**src/rtl/wb_controller.sv**
```systemverilog
// Writeback controller: selects the result source, gates register writes and
// stalls the front end while a load waits for MemAck, with a bounded timeout.
module wb_controller #(
    parameter int unsigned TIMEOUT_CYCLES = 16
) (
    input  logic       clk,
    input  logic       reset_n,
    input  logic       InstrValid,
    input  logic [2:0] ResultSrcDec,
    input  logic       RegWriteDec,
    input  logic [4:0] RdDec,
    input  logic       MemAck,
    output logic [2:0] ResultSrc,
    output logic       RegWrite,
    output logic [4:0] RegWriteAddr,
    output logic       Stall,
    output logic       MemReq,
    output logic       LoadTimeout,
    output logic       IllegalSrc,
    output logic       fsm_state
);

    typedef enum logic {
        IDLE = 1'b0,
        WAIT = 1'b1
    } state_t;

    localparam logic [2:0] SRC_ALU = 3'b000;
    localparam logic [2:0] SRC_MEM = 3'b001;
    localparam logic [2:0] SRC_MAX = 3'b100;
    localparam logic [7:0] LAST    = 8'(TIMEOUT_CYCLES - 1);

    state_t     state, state_next;
    logic [7:0] count, count_next;
    logic [4:0] rd_q, rd_next;
    logic       timeout_set;
    logic       illegal_set;

    assign fsm_state = state;

    always_ff @(posedge clk) begin
        if (!reset_n) begin
            state       <= IDLE;
            count       <= 8'd0;
            rd_q        <= 5'd0;
            LoadTimeout <= 1'b0;
            IllegalSrc  <= 1'b0;
        end else begin
            state <= state_next;
            count <= count_next;
            rd_q  <= rd_next;
            if (timeout_set) LoadTimeout <= 1'b1;
            if (illegal_set) IllegalSrc  <= 1'b1;
        end
    end

    always_comb begin
        state_next   = state;
        count_next   = count;
        rd_next      = rd_q;
        ResultSrc    = SRC_ALU;
        RegWrite     = 1'b0;
        RegWriteAddr = RdDec;
        Stall        = 1'b0;
        MemReq       = 1'b0;
        timeout_set  = 1'b0;
        illegal_set  = 1'b0;

        case (state)
            IDLE: begin
                if (InstrValid) begin
                    if (ResultSrcDec == SRC_MEM) begin
                        // A mem-source op without a write is treated as a plain non-load.
                        ResultSrc = SRC_MEM;
                        if (RegWriteDec) begin
                            Stall      = 1'b1;
                            rd_next    = RdDec;
                            count_next = 8'd0;
                            state_next = WAIT;
                        end
                    end else if (ResultSrcDec > SRC_MAX) begin
                        illegal_set = 1'b1;
                    end else begin
                        ResultSrc = ResultSrcDec;
                        RegWrite  = RegWriteDec && (RdDec != 5'd0);
                    end
                end
            end
            WAIT: begin
                MemReq       = 1'b1;
                ResultSrc    = SRC_MEM;
                RegWriteAddr = rd_q;
                // Ack wins over timeout on the final permitted cycle.
                if (MemAck) begin
                    RegWrite   = (rd_q != 5'd0);
                    state_next = IDLE;
                end else if (count == LAST) begin
                    timeout_set = 1'b1;
                    state_next  = IDLE;
                end else begin
                    Stall      = 1'b1;
                    count_next = count + 8'd1;
                end
            end
            default: state_next = IDLE;
        endcase

        if (!reset_n) begin
            ResultSrc = SRC_ALU;
            RegWrite  = 1'b0;
            Stall     = 1'b0;
            MemReq    = 1'b0;
        end
    end

endmodule

```
**config.mk**
```make
export PLATFORM = ihp-sg13g2
export DESIGN_NAME = wb_controller
export DESIGN_NICKNAME = d
export VERILOG_FILES = /design/src/rtl/wb_controller.sv
export SDC_FILE = /design/constraint.sdc
export NUM_CORES = 1
export LEC_CHECK = 0
export ABC_CLOCK_PERIOD_IN_PS = 2700
export BUFFER_PORTS_ARGS = -buffer_cell sg13g2_buf_2
export CORE_MARGIN = 25
export CORE_UTILIZATION = 35
export CTS_CLUSTER_DIAMETER = 30
export DETAILED_ROUTE_END_ITERATION = 10
export HOLD_SLACK_MARGIN = 0.05
export PLACE_DENSITY_LB_ADDON = 0.2
export SLEW_MARGIN = 5
export SYNTH_ARGS = -nofsm -noshare
export SYNTH_HDL_FRONTEND = slang
export SYNTH_SLANG_ARGS = --single-unit
```
**constraint.sdc**
```tcl
create_clock -name clk -period 2.7 [get_ports clk]
set_clock_uncertainty 0.15 [all_clocks]
set_input_delay 0.54 -clock clk [delete_from_list [all_inputs] [get_ports clk]]
set_output_delay 0.54 -clock clk [all_outputs]
set_load 0.02 [all_outputs]
```
**After elaboration in Yosys (flattened, before gate mapping)**

Index checks and enable logic that the tools add are counted.

- Word-level logic and storage cells: 54
- Output and inout bits: 14
- Register bits: 16

- Mux-type cells: 34
- Magnitude comparators: 1
- Eq/ne operators: 7
- Bitwise operators: 1
- $add $sub $neg: 1
- Reduce and logical (&&, ||, !) cells: 5

Operators by type and width:

| cell | count |
|---|---|
| $mux W8 | 5 |
| $mux W1 | 20 |
| $pmux W8 S2 | 1 |
| $mux W3 | 4 |
| $ne A2 B2 Y1 const B | 5 |
| $reduce_bool A5 Y1 | 2 |
| $add A8 B1 Y8 const B | 1 |
| $eq A8 B4 Y1 const B | 1 |
| $pmux W3 S2 | 1 |
| $mux W5 | 1 |
| $reduce_and A5 Y1 | 1 |
| $pmux W1 S2 | 2 |
| $reduce_and A4 Y1 | 1 |
| $eq A3 B1 Y1 const B | 1 |
| $gt A3 B3 Y1 const B | 1 |
| $logic_and A1 B1 Y1 | 1 |
| $not A1 Y1 | 1 |

**Longest topological paths before layout**

- Depth after elaboration: 7
- Depth in mapped cells: 6

**Worst setup path after synthesis**

No wires, ideal clock.

- Path kind: input port to output port
- Start: input port InstrValid
- End: output port Stall
- Buffers on the path: 1
- Setup slack: 0.851 ns
- Arrival time: 1.159 ns
- Data required time: 2.010 ns
- Stages on the path: 5
- Cells stage by stage: nor2b_2 and4_1 buf_4 o21ai_1 nor2_1

- Cells in the longest elaborated chain, start to end: 3

Ends and longest elaborated chain:

| element | line | source |
|---|---|---|
| start: declaration | 8 | `input logic InstrValid,` |
| $mux W1 | 71 | `if (InstrValid) begin` |
| $pmux W1 S2 | 69 | `case (state)` |
| $mux W1 | 108 | `if (!reset_n) begin` |
| end: declaration | 16 | `output logic Stall,` |

Every way passes these cells.

**Final worst setup path**

Same ends and word-level chain as after synthesis.

==> metrics.yaml <==
nNetsFinal: 159
start_util: 0.362
cts.hold.buffers_added: 0
wl_um: 3350
max_cap_viol_count: 0
clock_power_share: 0.199
grt_pass1_vias: 827
layout-drive-gt1-share: 0.271
grt_antenna_before_repair: 0
cts-root-buf: "buf_2"
clk_latency_ps: 180
slew_headroom: 0.880
syn_area_per_cell_um2: 17.2
ys_types: 28
globalRoutemetal3Util: 0.0580
outcome: "complete, no violations"
grt_max_degree: 9
cts.sinks: 16
drc_errors: 0
cts_max_path_buffers: 2
core_area_um2: 4700
worst_setup_path_start_kind: "input pin"
instances_no_fill: 144
nFillCells: 294
syn_inst: 99
slowest_stage: "and4_1"
seq_power_share: 0.720
cts_tree: "done"
grt_remaining_overflow: 0
die_x_um: 120
ys_ff_latch: 16
clk_pin_slew_ps: 50
metal4_usage: 0
vias_per_cell: 5.34
vdd_drop_max_mv: 0.992
report.final.slew_viol_count: 0
portBuffers: 26
post-route-util: 0.438
dp.cells: 139
postCtsSetupBuffers: 0
totalPowerFinal_mw: 0.448
die_area_um2: 14300
arrival_ps: 1320
die_h_um: 120
rows: 18
placed_area_um2: 2020
first_pass_iters: 3
yosysWarningCount: 1
route.vias.total: 769
cts_buffers: 5
cts_resized: 0
finalSetupViolCount: 0
powerDensity_nw_per_um2: 218
grt.busiest_layer: "Metal2"
cp_max_fo: 7
fmaxAchievable_ghz: 0.496
globalplace.congestion: 0.510
cp_data_required_time_ps: 2010
place_hpwl_um: 2690
grt_pass1_wl_um: 5280
fin_crit_sh: 0.746
ant_nets: 0
cpMostUsedCell: "buf_2"
fin_setup_tns_ps: 0
netSwitchingFraction: 0.165
wl_per_cell_um: 23.3
p_int_mw: 0.374
rsz0062_at_grt: "no"
worstSetupEndpointType: "output port"
hold_class: "flop to flop"
path_class: "input pin to output port"
syn-cell-area_um2: 1700
nWellTaps: 0
period_needed_ps: 2010
io_pins: 27
path_cells: "buf_2 > nor2b_2 > and4_1 > o21ai_1 > nor2_1 > buf_2"
pwr-share-comb: 0.081
cpPeakStageDelay_ps: 290
num_antenna_cells: 0
ys_seq_area_frac: 0.461
drv_fanout: 0
ctsHtreeMaxLevel: 2
grt_use_metal2: 0.0886
drtIter0Drc: 10
gr-usage-all-layers: 0.0358
path_buf_inv: 2
power_switching_mw: 0.0739
final-hold-violation-count: 0
leakagePower_nw: 173
finalInstanceArea_um2: 2060
critPathTopFamily: "simple AND/OR/NAND/NOR gates"
tightest_slew_ps: 302
syn_to_final_growth_pct: 21.1
-- power groups by stage --
| stage | clock, mW | sequential, mW | combinational, mW |
|---|---|---|---|
| after detailed placement | 0 | 0.328 | 0.0362 |
| final | 0.0894 | 0.323 | 0.0362 |
| after global placement | 0 | 0.328 | 0.0359 |
| after global routing | 0.106 | 0.322 | 0.0400 |
| after CTS | 0.0943 | 0.323 | 0.0364 |
| after floorplan | 0 | 0.328 | 0.0196 |
-- routing by layer --
layer	vias to the layer above	wire length, um	share of wire
Metal1	426	-	-
Metal2	334	1860	0.55
Metal3	9	1430	0.43
Metal4	0	63	0.019
Metal5	-	0	0
-- cells in the mapped netlist --
cell	number	area, um2
nand2b_1	3	27.2
nand4_1	3	32.7
mux2_1	10	181
o21ai_1	3	27.2
and2_1	6	54.4
and4_1	1	14.5
nand3_1	4	36.3
nor2b_2	2	25.4
tiehi	1	7.26
nor4_1	4	43.5
and2_2	1	10.9
and3_1	1	12.7
xnor2_1	4	58.1
or2_1	1	9.07
nand2_1	2	14.5
buf_4	1	14.5
nor3_1	5	45.4
nor2_1	10	72.6
nor3_2	3	49.0
buf_1	1	7.26
inv_1	5	27.2
dfrbpq_1	16	784
buf_8	1	23.6
a21oi_1	1	9.07
nor2b_1	7	63.5
nand2b_2	1	14.5
or4_1	1	14.5
nor4_2	1	21.8
-- cell usage in the layout, fill, tap and decap left out, types with 4 or more instances in the layout --
cell      instances
buf_2            31
dfrbpq_1         16
tiehi            16
mux2_1           10
nor2_1           10
nor2b_1           7
and2_1            6
inv_1             5
nor3_1            5
nand3_1           4
nor4_1            4
xnor2_1           4
-- final timing paths --
path	startpoint	to	slack (ps)	cells after the start
hold reg to reg	IllegalSrc$_SDFFE_PN0P_	IllegalSrc$_SDFFE_PN0P_	140	2
setup reg to reg	count[0]$_SDFFE_PN0P_	count[1]$_SDFFE_PN0P_	1450	4
setup / recovery	InstrValid	Stall	690	6
hold / removal	IllegalSrc$_SDFFE_PN0P_	IllegalSrc$_SDFFE_PN0P_	140	2
-- flip-flops by register name, indices dropped and copies added, names as in the netlist --
signal,flops
fsm_state,1
LoadTimeout,1
count,8
rd_q,5
IllegalSrc,1
-- worst min-delay path: stages (launching register included) --
cell and delay, ps:
dfrbpq_1 180, nand2_1 40, o21ai_1 40
-- kinds of logic (layout without fill, tap and decap cells) --
group,Yosys count,count (layout),share of synthesized area
XOR/XNOR,4,4,0.0341
multiplexers,10,10,0.107
other,1,16,0.00426
flip-flops,16,16,0.461
AO/OA/AOI/OAI,4,4,0.0213
AND/OR/NAND/NOR,56,56,0.330
buffers and inverters,8,38,0.0426
-- final cells by class --
type | count | area [um2] | share of cell area
Clock buffer | 5 | 45.4 | 0.0220
Tie cell | 16 | 116 | 0.0563
Inverter | 5 | 27.2 | 0.0132
Multi-Input combinational cell | 74 | 838 | 0.407
Sequential cell | 16 | 784 | 0.380
Timing Repair Buffer | 28 | 250 | 0.121
-- per-stage QoR --
stage	setup WS [ps]	hold WS, ps
2_1_floorplan	851	128
3_3_place_gp	705	129
3_5_place_dp	684	129
4_1_cts	687	142
5_1_grt	616	160
6_report	685	136
No activity file was read; power rests on OpenSTA's default activity.
